## config.mk

```make
export PLATFORM = ihp-sg13g2
export DESIGN_NAME = imem_bus_arbiter
export DESIGN_NICKNAME = d
export VERILOG_FILES = /design/src/rtl/imem_bus_arbiter.sv
export SDC_FILE = /design/constraint.sdc
export NUM_CORES = 1
export LEC_CHECK = 0
export CAP_MARGIN = 0
export CELL_PAD_IN_SITES_DETAIL_PLACEMENT = 0
export CELL_PAD_IN_SITES_GLOBAL_PLACEMENT = 2
export CORE_MARGIN = 22
export CORE_UTILIZATION = 25
export DETAILED_ROUTE_END_ITERATION = 16
export DONT_BUFFER_PORTS = 1
export PLACE_DENSITY_LB_ADDON = 0.1
export SLEW_MARGIN = 20
export SYNTH_ARGS = -nofsm -noshare
export SYNTH_HDL_FRONTEND = slang
export SYNTH_SLANG_ARGS = --single-unit
```

## constraint.sdc

```tcl
create_clock -name clk -period 0.9 [get_ports clk]
set_clock_uncertainty 0.05 [all_clocks]
set_input_delay 0.18 -clock clk [delete_from_list [all_inputs] [get_ports clk]]
set_output_delay 0.18 -clock clk [all_outputs]
set_load 0.02 [all_outputs]
```

## src/rtl/imem_bus_arbiter.sv

```systemverilog
// imem_bus_arbiter: shares the instruction-side memory bus between the icache
// refill engine (BURST_LEN-beat bursts) and the MMU page-table walker (single
// beats). PTW has fixed priority; a saturating starvation counter hands the bus
// to a waiting icache after STARVE_MAX consecutive PTW grants. A fetch kill
// during a refill drains the outstanding beats silently so the bus is never
// left half-owned.
module imem_bus_arbiter #(
    parameter int XLEN       = 32,
    parameter int DATA_W     = 32,
    parameter int BURST_LEN  = 4,
    parameter int STARVE_MAX = 3
) (
    input  logic              clk,
    input  logic              rst_n,
    input  logic              ic_req_i,
    input  logic [XLEN-1:0]   ic_addr_i,
    input  logic              ic_kill_i,
    output logic              ic_ack_o,
    output logic              ic_last_o,
    output logic [DATA_W-1:0] ic_rdata_o,
    input  logic              ptw_req_i,
    input  logic [XLEN-1:0]   ptw_addr_i,
    output logic              ptw_ack_o,
    output logic [DATA_W-1:0] ptw_rdata_o,
    output logic              bus_req_o,
    output logic [XLEN-1:0]   bus_addr_o,
    output logic              bus_burst_o,
    input  logic              bus_ack_i,
    input  logic [DATA_W-1:0] bus_rdata_i,
    output logic              busy_o,
    output logic              owner_o
);

    localparam int BW = (BURST_LEN > 1) ? $clog2(BURST_LEN) : 1;
    localparam int SW = $clog2(STARVE_MAX + 1);
    localparam logic [BW-1:0] C_LAST_BEAT  = BW'(BURST_LEN - 1);
    localparam logic [SW-1:0] C_STARVE_LIM = SW'(STARVE_MAX);

    typedef enum logic [1:0] {
        IDLE    = 2'd0,
        GNT_IC  = 2'd1,
        GNT_PTW = 2'd2,
        DRAIN   = 2'd3
    } state_t;

    state_t            r_state;
    state_t            w_next_state;
    logic              r_bus_req;
    logic [XLEN-1:0]   r_bus_addr;
    logic              r_bus_burst;
    logic              r_owner;
    logic              r_busy;
    logic [BW-1:0]     r_beat_cnt;
    logic [SW-1:0]     r_starve_cnt;

    logic              w_ic_ok;
    logic              w_favour_ic;
    logic              w_grant_ic;
    logic              w_grant_ptw;
    logic              w_last_beat;
    logic              w_counting;

    // An icache request killed in the same cycle is never eligible.
    assign w_ic_ok     = ic_req_i & ~ic_kill_i;
    assign w_favour_ic = (r_starve_cnt == C_STARVE_LIM) & ic_req_i;
    assign w_grant_ic  = (r_state == IDLE) & w_ic_ok & (w_favour_ic | ~ptw_req_i);
    assign w_grant_ptw = (r_state == IDLE) & ptw_req_i & ~w_grant_ic;
    assign w_last_beat = (r_beat_cnt == C_LAST_BEAT);
    assign w_counting  = (r_state == GNT_IC) | (r_state == DRAIN);

    // Read data is steered straight through; the ack strobes qualify it.
    assign ic_rdata_o  = bus_rdata_i;
    assign ptw_rdata_o = bus_rdata_i;

    assign bus_req_o   = r_bus_req;
    assign bus_addr_o  = r_bus_addr;
    assign bus_burst_o = r_bus_burst;
    assign owner_o     = r_owner;
    assign busy_o      = r_busy;

    // State register.
    always_ff @(posedge clk or negedge rst_n) begin
        if (!rst_n) begin
            r_state <= IDLE;
        end else begin
            r_state <= w_next_state;
        end
    end

    // Next-state logic: arbitrate in IDLE, leave a grant on its final ack.
    always_comb begin
        w_next_state = r_state;
        case (r_state)
            IDLE: begin
                if (w_grant_ic) begin
                    w_next_state = GNT_IC;
                end else if (w_grant_ptw) begin
                    w_next_state = GNT_PTW;
                end else begin
                    w_next_state = IDLE;
                end
            end
            GNT_PTW: begin
                if (bus_ack_i) begin
                    w_next_state = IDLE;
                end else begin
                    w_next_state = GNT_PTW;
                end
            end
            GNT_IC: begin
                // A kill landing on the final beat has nothing left to drain.
                if (bus_ack_i && w_last_beat) begin
                    w_next_state = IDLE;
                end else if (ic_kill_i) begin
                    w_next_state = DRAIN;
                end else begin
                    w_next_state = GNT_IC;
                end
            end
            DRAIN: begin
                if (bus_ack_i && w_last_beat) begin
                    w_next_state = IDLE;
                end else begin
                    w_next_state = DRAIN;
                end
            end
            default: begin
                w_next_state = IDLE;
            end
        endcase
    end

    // Output logic: acks follow the bus combinationally for the current owner;
    // a killed or draining refill sees no beats.
    always_comb begin
        ic_ack_o  = 1'b0;
        ic_last_o = 1'b0;
        ptw_ack_o = 1'b0;
        case (r_state)
            GNT_IC: begin
                ic_ack_o  = bus_ack_i & ~ic_kill_i;
                ic_last_o = bus_ack_i & ~ic_kill_i & w_last_beat;
            end
            GNT_PTW: begin
                ptw_ack_o = bus_ack_i;
            end
            default: begin
                ic_ack_o  = 1'b0;
                ic_last_o = 1'b0;
                ptw_ack_o = 1'b0;
            end
        endcase
    end

    // Bus-side registers: request held for the whole ownership, address,
    // burst flag and owner captured only at the grant.
    always_ff @(posedge clk or negedge rst_n) begin
        if (!rst_n) begin
            r_bus_req   <= 1'b0;
            r_busy      <= 1'b0;
            r_bus_addr  <= {XLEN{1'b0}};
            r_bus_burst <= 1'b0;
            r_owner     <= 1'b0;
        end else begin
            r_bus_req <= (w_next_state != IDLE);
            r_busy    <= (w_next_state != IDLE);
            if (w_grant_ic) begin
                r_bus_addr  <= ic_addr_i;
                r_bus_burst <= 1'b1;
                r_owner     <= 1'b0;
            end else if (w_grant_ptw) begin
                r_bus_addr  <= ptw_addr_i;
                r_bus_burst <= 1'b0;
                r_owner     <= 1'b1;
            end else begin
                r_bus_addr  <= r_bus_addr;
                r_bus_burst <= r_bus_burst;
                r_owner     <= r_owner;
            end
        end
    end

    // Beat counter: counts every burst ack, delivered or drained, and wraps
    // back to zero on the final beat so each refill starts from zero.
    always_ff @(posedge clk or negedge rst_n) begin
        if (!rst_n) begin
            r_beat_cnt <= {BW{1'b0}};
        end else if (w_counting && bus_ack_i) begin
            r_beat_cnt <= r_beat_cnt + BW'(1);
        end else begin
            r_beat_cnt <= r_beat_cnt;
        end
    end

    // Starvation counter: PTW grants taken over a live icache request,
    // saturating; forgotten once the icache is served or stops asking.
    always_ff @(posedge clk or negedge rst_n) begin
        if (!rst_n) begin
            r_starve_cnt <= {SW{1'b0}};
        end else if (r_state == IDLE) begin
            if (w_grant_ic || !ic_req_i) begin
                r_starve_cnt <= {SW{1'b0}};
            end else if (w_grant_ptw && w_ic_ok && (r_starve_cnt != C_STARVE_LIM)) begin
                r_starve_cnt <= r_starve_cnt + SW'(1);
            end else begin
                r_starve_cnt <= r_starve_cnt;
            end
        end else begin
            r_starve_cnt <= r_starve_cnt;
        end
    end

endmodule

```

==> results of run 1 <==
kinds of logic (layout without fill, tap and decap cells):
group	Yosys count	count (layout)
compound gates	11	11
flops	41	41
xor+xnor	2	2
simple gates	157	157
buf+inv	84	87
worst register-to-register path, stage delays in order (launching register included):
cell,delay (ps)
dfrbpq_2,200
buf_1,80
buf_8,80
or2_1,120
a21oi_2,120
buf_8,110
buf_8,80
nor2_1,30
nor3_1,80
power groups by stage:
stage               registers [uW]  clock network, uW  logic (uW)
finish                        4430                890        2110
global route                  4540               1020        2330
CTS                           4480                926        1940
detailed placement            4510                  0        1780
global placement              4520                  0        1800
floorplan                     4280                  0        1350
stage by stage:
stage                     hold WS (ps)  total power [uW]  area [um^2]
after floorplan                    199              5630         4510
after global placement             234              6320         4510
after detailed placement           235              6290         4510
after CTS                         3.83              7350         4830
after global routing             0.481              7890         5130
final                             14.9              7440         5130
registers in the layout (all words and copies together) (netlist names):
register	flops
r_state	2
r_beat_cnt	2
busy_o	1
r_starve_cnt	2
owner_o	1
bus_burst_o	1
bus_addr_o	32
area by class of cell:
cell class | count | area, um^2 | area share [%]
timing repair buffer | 69 | 1080 | 21.0
clock inverter | 7 | 38.1 | 0.743
clock buffer | 9 | 131 | 2.55
sequential | 41 | 2010 | 39.2
inverter | 2 | 10.9 | 0.212
multi-input combinational | 170 | 1860 | 36.3
repair_timing:
| action | CTS | global route |
|---|---|---|
| gates resized for setup | 18 | 23 |
| hold endpoints to repair | 4 | 9 |
| setup endpoints to repair | 36 | 41 |
| setup buffers | 5 | 3 |
| hold buffers | 2 | 6 |
| pin swaps | 3 | 9 |
| gates cloned | 0 | 0 |
cell usage after synthesis:
library cell   n
nand3_1        4
or2_1          2
nor3_2        27
a21oi_1        2
and2_1         4
nor3_1        70
dfrbpq_1      41
nand2_1        5
nor2_1        34
buf_4          1
nand4_1        1
o21ai_1        3
a21o_1         3
nand2_2        2
buf_8         10
inv_1          2
a22oi_1        2
buf_1         68
xnor2_1        2
nor2b_1        4
nor2_2         2
nand2b_1       2
buf_2          3
a21oi_2        1
worst max path at each step:
stage,cells past startpoint,startpoint,endpoint
after CTS,4,r_state[0],ic_last_o
after global routing,4,r_state[0],ic_last_o
after detailed placement,6,r_starve_cnt[1],bus_addr_o[22]
after global placement,6,ic_req_i,bus_addr_o[22]
final,8,r_state[0],bus_addr_o[20]
after floorplan,6,r_state[0],bus_addr_o[0]
metal layers:
layer,vias to the layer above,global-route usage (%),wire length (um)
Metal5,-,0,0
Metal4,0,0.232,122
Metal3,17,8.32,5520
Metal2,826,12.2,6540
Metal1,968,-,-
==> summary.md, run 1 <==
| Metric | Value |
|---|---|
| Syn avg cell area | `roughly 15 um^2` |
| Post-Layout Cell Count | `298` |
| DP HPWL | `approximately 9300 um` |
| DR iter-0 viols | `between 40 and 50` |
| Gate power share | `between 20 and 30%` |
| First-pass GRT wire length | `16700 um` |
| Width of the die | `between 150 and 200 um` |
| Routed len/inst | `roughly 40 um` |
| Total CTS buffers | `9` |
| RePlAce Congestion | `a little over 0.5` |
| Crit-path cells | `buf_1 > buf_8 > or2_1 > a21oi_2 > buf_8 > buf_8 > nor2_1 > nor3_1` |
| Sequential share of power | `between 50% and 60%` |
| Area leader, netlist | `dfrbpq_1` |
| Number of global-route vias before repair | `slightly above 2k` |
| Largest family of logic cells by synthesized area | `simple AND/OR/NAND/NOR gates` |
| Most frequent CP cell | `buf_8` |
| Global route total overflow | `0` |
| Max-fanout violation count | `2` |
| # IOs | `205` |
| ANT cells | `0` |
| Xor/xnor share of the synthesized area | `less than 1%` |
| Largest net degree at the start of global routing | `40` |
| Worst hold path class | `input port to flop` |
| Die area | `31700 um^2` |
| CP Class | `flop to flop` |
| Cell row count | `35` |
| H-tree Lvls | `3` |
| Worst-Margin Slew | `385 ps` |
| Mapped Area | `roughly 4500 um^2` |
| Total clock sinks | `41` |
| Reg2Reg Capture Point | `bus_addr_o[20]` |
| Relative slew slack | `about 85%` |
| Synth Net Count | `just under 400` |
| Nets | `slightly below 400` |
| Hold worst-path end | `r_beat_cnt[1]` |
| Switching Fraction | `between 30% and 40%` |
| Final hold vios | `0` |
| Placed cells | `~270` |
| Cell variety after synth | `24` |
| Maxcap violations | `0` |
| Tap Cells | `0` |
| Routed WL | `between 10000 and 15000 um` |
| Sequential fraction of the synthesis area | `~45%` |
| Post-synthesis mux area share | `0%` |
| Post-route minimum period | `1070 ps` |
| Flop2flop setup slack | `-170 ps` |
| Share of layout cells above drive strength 1 | `a little over a third` |
| GR Util All Layers | `under 10%` |
| Starting Density | `around 25%` |
| Register bit count reported by yosys | `41` |
| Final-report max-slew violation count | `0` |
| Psw | `between 2000 and 2500 uW` |
| Hold Path Depth | `2` |
| Failing checks | `fanout limit, setup timing` |
| Most frequent cells in the layout | `nor3_1, nor3_2, dfrbpq_1` |
| Vias | `roughly 1.8k` |
| ANT nets after route | `0` |
| DRC | `0` |
| Final Util | `between 20% and 30%` |
| Clock slew at reported path FFs | `50 ps` |
| Fill cell count | `roughly 1.2k` |
| Root Buffer Master | `buf_4` |
| P per Cell Area | `1450 nW/um^2` |
| Max VDD drop | `between 0.01 and 0.015 V` |
| Simple-gate share of the synthesized area | `between 30% and 40%` |
| Setup crit start kind | `flop` |
| RSZ-0062 raised after global routing | `true` |
| Initial antenna violation count | `0` |
| Commonest non-fill, non-tap cell in the layout | `nor3_1` |
| Pre-CTS setup slack | `-67.5 ps` |
| Outcome | `complete, but fails checks` |
| Area share of the leading cell type in the synthesized netlist | `roughly 45%` |
| Pint | `5170 uW` |
| Setup tns final | `-5810 ps` |
| CP Capture Type | `flop` |
| CTS tree | `built` |
| FF-to-FF Start | `r_state[0]` |
| Die Height | `between 150 and 200 um` |
| Arr. time, crit path | `around 1100 ps` |
| Worst R2R Path Depth | `8` |
| Post-synthesis cell count | `between 200 and 300` |
| TritonRoute pass-1 iters | `4` |
| Final Cycle Share | `119%` |
| F_max | `between 900 and 1000 MHz` |
| Largest cells by area after synthesis | `dfrbpq_1, nor3_1, buf_1` |
| Buf+Inv Stages, Crit Path | `4` |
| Cell family with most CP delay | `buffers and inverters` |
| Compound-gate portion of the synthesized area | `between 2 and 3%` |
| Port Buffers | `0` |
| Via-to-Cell Ratio | `between 6 and 7` |
| Area growth from synthesis to layout | `14.0%` |
| Clock power frac | `12.0%` |
| Synthesis Warnings | `1` |
| Deepest clock path buffer count | `2` |
| Core area | `around 18000 um^2` |
| Setup violators final | `42` |
| Highest cell delay on the worst timing path | `200 ps` |
| Worst-path maximum fanout | `8` |
| Leakage | `about 0.81 uW` |
| Worst min-delay path startpoint | `bus_ack_i` |
| Setup ws final | `-173 ps` |
| WP data required | `about 950 ps` |
| Worst-Skew Late Latency | `between 200 and 250 ps` |
| Slowest-stage cell, CP | `dfrbpq_2` |
No activity file was read; power rests on OpenSTA's default activity.
==> run 2: changes to the inputs <==
Settings changed: SETUP_SLACK_MARGIN set to 0.5.
==> summary.md, run 2 (synthesis results as in run 1) <==
| Metric | Value |
|---|---|
| Core area | `17700 um^2` |
| Post-route minimum period | `~1100 ps` |
| Final hold vios | `23` |
| Final Util | `32.0%` |
| Metal3 Use GR | `between 8 and 9%` |
| Share of layout cells above drive strength 1 | `between 70% and 80%` |
| GR Util All Layers | `under 10%` |
| WP data required | `between 900 and 1000 ps` |
| Routed WL | `12400 um` |
| Nets | `between 300 and 400` |
| Metal4 Usage GRT | `0.0435%` |
| Largest net degree at the start of global routing | `42` |
| Worst-path maximum fanout | `7` |
| # IOs | `~210` |
| Port Buffers | `0` |
| Setup crit start kind | `flop` |
| Cell row count | `35` |
| Deepest clock path buffer count | `2` |
| GR peak layer | `Metal2` |
| Arr. time, crit path | `around 1100 ps` |
| Setup ws final | `-176 ps` |
| Most frequent cells in the layout | `nor3_2, dfrbpq_2, nor2_2` |
| Total CTS buffers | `9` |
| ANT cells | `0` |
| Final Cycle Share | `120%` |
| Area growth from synthesis to layout | `26.2%` |
| Worst R2R Path Depth | `8` |
| Starting Density | `about a quarter` |
| Setup violators final | `42` |
| Tap Cells | `0` |
| F_max | `929 MHz` |
| Max reg flops | `32` |
| RePlAce Congestion | `around 0.53` |
| Hold Path Depth | `1` |
| Metal2 usage | `about an eighth` |
| CP Class | `flop to flop` |
| Worst min-delay path startpoint | `bus_ack_i` |
| Final-report max-slew violation count | `0` |
| Commonest non-fill, non-tap cell in the layout | `nor3_2` |
| Clock slew at reported path FFs | `about 50 ps` |
| Worst hold path class | `input port to flop` |
| Global route total overflow | `0` |
| Routed len/inst | `between 40 and 50 um` |
| Worst-Margin Slew | `123 ps` |
| RSZ-0062 raised after global routing | `true` |
| CTS tree | `built` |
| Failing checks | `hold timing, setup timing` |
| TritonRoute pass-1 iters | `4` |
| H-tree Lvls | `3` |
| Root Buffer Master | `buf_4` |
| Die area | `31700 um^2` |
| FF-to-FF Start | `r_state[0]` |
| Maxcap violations | `0` |
| Total clock sinks | `41` |
| First-pass GRT wire length | `~17000 um` |
| DRC | `0` |
| Relative slew slack | `about 95%` |
| Hold worst-path end | `busy_o` |
| Leakage | `approximately 0.8 uW` |
| Hold Worst Slack | `-34.3 ps` |
| Vias | `approximately 1.9k` |
| Die Height | `178 um` |
| Flop2flop setup slack | `-180 ps` |
| DR iter-0 viols | `63` |
| Initial antenna violation count | `0` |
| ANT nets after route | `0` |
| DP HPWL | `9470 um` |
| CP Capture Type | `flop` |
| Worst-Skew Late Latency | `240 ps` |
| Via-to-Cell Ratio | `between 6 and 7` |
| Outcome | `complete, but fails checks` |
| Number of global-route vias before repair | `2124` |
| P per Cell Area | `about 1500 nW/um^2` |
| Width of the die | `about 180 um` |
| Max VDD drop | `between 0.01 and 0.015 V` |
| Reg2Reg Capture Point | `bus_addr_o[23]` |
| Max-fanout violation count | `0` |
==> run 2: cell types whose count changed in the layout (fill, tap and decap cells not counted), sizes merged <==
cell	change
dlygate4sd3	-8
buf	-2
==> run 2: what timing repair did <==
action,CTS,global route
setup endpoints to repair,144,144
setup buffers,9,6
endpoints found under the hold margin,4,25
resized for setup,52,74
cloned,0,0
pin swaps,6,31
==> run 2: metrics by stage <==
step	setup TNS [ps]	instance area [um^2]	worst slack (ps)	power (uW)	std cells
after detailed placement	-1440	4520	-75.9	6430	257
after CTS	-4020	5090	-214	7650	282
after global routing	-8740	5680	-251	8790	288
after global placement	-1450	4520	-80.9	6430	257
final	-6320	5680	-176	8360	288
after floorplan	-713	7020	-24.5	6250	295
==> run 2: where the power goes <==
part | internal (uW) | switching (uW)
clock | 393 | 521
sequential | 3740 | 898
combinational | 1690 | 1120
total | 5820 | 2540
==> run 2: routing by layer <==
metal   wire (um)  up-vias
Metal5          0        -
Metal4          1        0
Metal3       5910        2
Metal2       6510      922
Metal1          -      941
==> run 2: cell type report <==
class / count / area [um^2]
clock buffer: 9 / 131
clock inverter: 7 / 38.1
fill: 1178 / 12000
inverter: 2 / 10.9
multi-input combinational: 170 / 2230
sequential: 41 / 2070
timing repair buffer: 59 / 1200
==> run 2: worst max path at each step <==
stage	from	endpoint	slack, ps
after detailed placement	ic_kill_i	bus_addr_o[16]	-80
after global placement	r_state[0]	bus_addr_o[17]	-80
after floorplan	r_state[0]	bus_addr_o[0]	-20
final	r_state[0]	bus_addr_o[23]	-180
after global routing	r_state[0]	ic_last_o	-250
after CTS	r_state[0]	ic_last_o	-210
==> run 2: critical path, stage by stage, from the launching register on <==
cell and delay [ps]:
dfrbpq_2 200, buf_1 70, buf_2 80, or2_1 120, a21oi_2 110, buf_8 120, buf_16 80, nor2_2 30
nor3_2 90
==> run 3: changes to the inputs <==
Settings changed: ABC_AREA set to 1.
==> summary.md, run 3 <==
| Metric | Value |
|---|---|
| Max reg flops | `32` |
| Root Buffer Master | `buf_4` |
| First-pass GRT wire length | `14200 um` |
| Maxcap violations | `0` |
| Post-synthesis cell count | `between 200 and 300` |
| Core area | `15000 um^2` |
| WP data required | `approximately 970 ps` |
| Synth top cells by count | `nand2_1, buf_1, dfrbpq_1, a22oi_1` |
| Number of global-route vias before repair | `between 1.5k and 2k` |
| Failing checks | `hold timing, setup timing` |
| CP Capture Type | `flop` |
| P per Cell Area | `roughly 1700 nW/um^2` |
| Max VDD drop | `approximately 0.016 V` |
| Worst-Margin Slew | `182 ps` |
| RePlAce Congestion | `between 0.6 and 0.7` |
| Final-report max-slew violation count | `0` |
| Max-fanout violation count | `0` |
| Final hold vios | `1` |
| CP Class | `flop to flop` |
| Worst R2R Path Depth | `8` |
| Most numerous cell in the Yosys netlist | `nand2_1` |
| Leakage | `a little under 0.7 uW` |
| Nets | `359` |
| DR iter-0 viols | `57` |
| Total clock sinks | `41` |
| Starting Density | `~26%` |
| Share of layout cells above drive strength 1 | `about half` |
| Metal3 Use GR | `roughly 8.6%` |
| CTS tree | `built` |
| Relative slew slack | `between 90% and 100%` |
| Deepest clock path buffer count | `2` |
| ANT cells | `0` |
| Metal4 Usage GRT | `less than 1%` |
| Most frequent cells in the layout | `dfrbpq_2, nand2_2, nand2_1` |
| Post-route minimum period | `1050 ps` |
| Worst-Skew Late Latency | `between 200 and 250 ps` |
| Cell row count | `32` |
| GR Util All Layers | `4.76%` |
| Total CTS buffers | `9` |
| Largest net degree at the start of global routing | `42` |
| Arr. time, crit path | `roughly 1100 ps` |
| Setup crit start kind | `flop` |
| Area share of the leading cell type in the synthesized netlist | `51.7%` |
| Mapped Area | `3880 um^2` |
| GR peak layer | `Metal2` |
| Cell variety after synth | `22` |
| Final Cycle Share | `116%` |
| Area leader, netlist | `dfrbpq_1` |
| Hold Worst Slack | `-1.46 ps` |
| DRC | `0` |
| Tap Cells | `0` |
| Die Height | `around 170 um` |
| DP HPWL | `7840 um` |
| ANT nets after route | `0` |
| Synth Net Count | `364` |
| CTS Hold Bufs | `0` |
| Outcome | `complete, but fails checks` |
| Routed WL | `10300 um` |
| Setup ws final | `-148 ps` |
| Largest cells by area after synthesis | `dfrbpq_1, nand2_1, buf_1` |
| Total power | `roughly 8000 uW` |
| Pre-CTS setup slack | `-259 ps` |
| Via-to-Cell Ratio | `6.33` |
| Worst-path maximum fanout | `8` |
| Global route total overflow | `0` |
| RSZ-0062 raised after global routing | `true` |
| Setup violators final | `40` |
| Routed len/inst | `slightly below 40 um` |
| Register bit count reported by yosys | `approximately 40` |
| Port Buffers | `0` |
| Vias | `approximately 1.7k` |
| Syn avg cell area | `between 10 and 15 um^2` |
| Commonest non-fill, non-tap cell in the layout | `dfrbpq_2` |
| TritonRoute pass-1 iters | `4` |
| Flop2flop setup slack | `-150 ps` |
| FF-to-FF Start | `r_state[0]` |
| F_max | `954 MHz` |
| Synthesis Warnings | `1` |
| Ys flop type | `dfrbpq_1` |
| Initial antenna violation count | `0` |
| Die area | `about 28000 um^2` |
| Clock slew at reported path FFs | `~50 ps` |
| Sequential fraction of the synthesis area | `between 50% and 60%` |
| Metal2 usage | `a little over a tenth` |
| Area growth from synthesis to layout | `20.4%` |
| Fill cell count | `1014` |
| # IOs | `205` |
| Worst hold path class | `input port to async pin` |
| H-tree Lvls | `3` |
| Width of the die | `between 150 and 200 um` |
| Reg2Reg Capture Point | `bus_addr_o[18]` |
[run 3: metrics by stage]
stage / std cells / TNS (ps) / utilization (%) / area [um^2]
2_1_floorplan: 262 / -2300 / - / 6410
3_3_place_gp: 222 / -5980 / 24.5 / 3680
3_5_place_dp: 222 / -6880 / 24.5 / 3680
4_1_cts: 252 / -4040 / 27.9 / 4200
5_1_grt: 262 / -7240 / 31.1 / 4680
6_report: 262 / -5100 / 31.1 / 4680
[run 3: logic make-up (layout without fill, tap and decap cells)]
group	Yosys count	count (layout)	synth area share, %
flops	41	41	51.7
simple gates	100	100	20.2
compound gates	36	36	10.1
xor+xnor	2	2	0.748
buf+inv	83	83	17.3
[run 3: how the worst max path moves through the flow]
stage / from / to / slack [ps] / cells past startpoint
2_1_floorplan: r_state[0] / bus_addr_o[0] / -80 / 7
3_3_place_gp: ic_kill_i / bus_addr_o[15] / -210 / 9
3_5_place_dp: ic_kill_i / bus_addr_o[16] / -260 / 9
4_1_cts: r_state[0] / ic_last_o / -150 / 3
5_1_grt: r_state[0] / bus_addr_o[23] / -220 / 8
6_report: r_state[0] / bus_addr_o[18] / -150 / 8
[run 3: power breakdown]
part	total, uW	switching [uW]	internal [uW]
sequential	4680	895	3790
combinational	2420	973	1450
clock	862	470	392
[run 3: critical path: stages (launching register included)]
cell	delay, ps
dfrbpq_2	210
nor2_2	80
nor2b_2	160
buf_1	110
nor2_2	60
buf_8	100
buf_16	80
nand2_1	30
nand2_1	50
[run 3: what timing repair did]
action	CTS	global route
gates resized for setup	43	65
setup buffers	14	10
pin swaps	14	13
hold endpoints to repair	0	5
setup endpoints to repair	144	144
[run 3: layout make-up]
type / instances / area (um^2) / share of cell area [%]
Inverter: 8 / 58.1 / 1.24
Timing Repair Buffer: 59 / 987 / 21.1
Multi-Input combinational cell: 138 / 1380 / 29.5
Sequential cell: 41 / 2080 / 44.5
Clock buffer: 9 / 131 / 2.79
Clock inverter: 7 / 38.1 / 0.815
[run 3: routing by layer]
| layer | vias up | wire length, um |
|---|---|---|
| Metal4 | 0 | 55 |
| Metal2 | 815 | 4980 |
| Metal3 | 11 | 5220 |
| Metal1 | 833 | - |
| Metal5 | - | 0 |
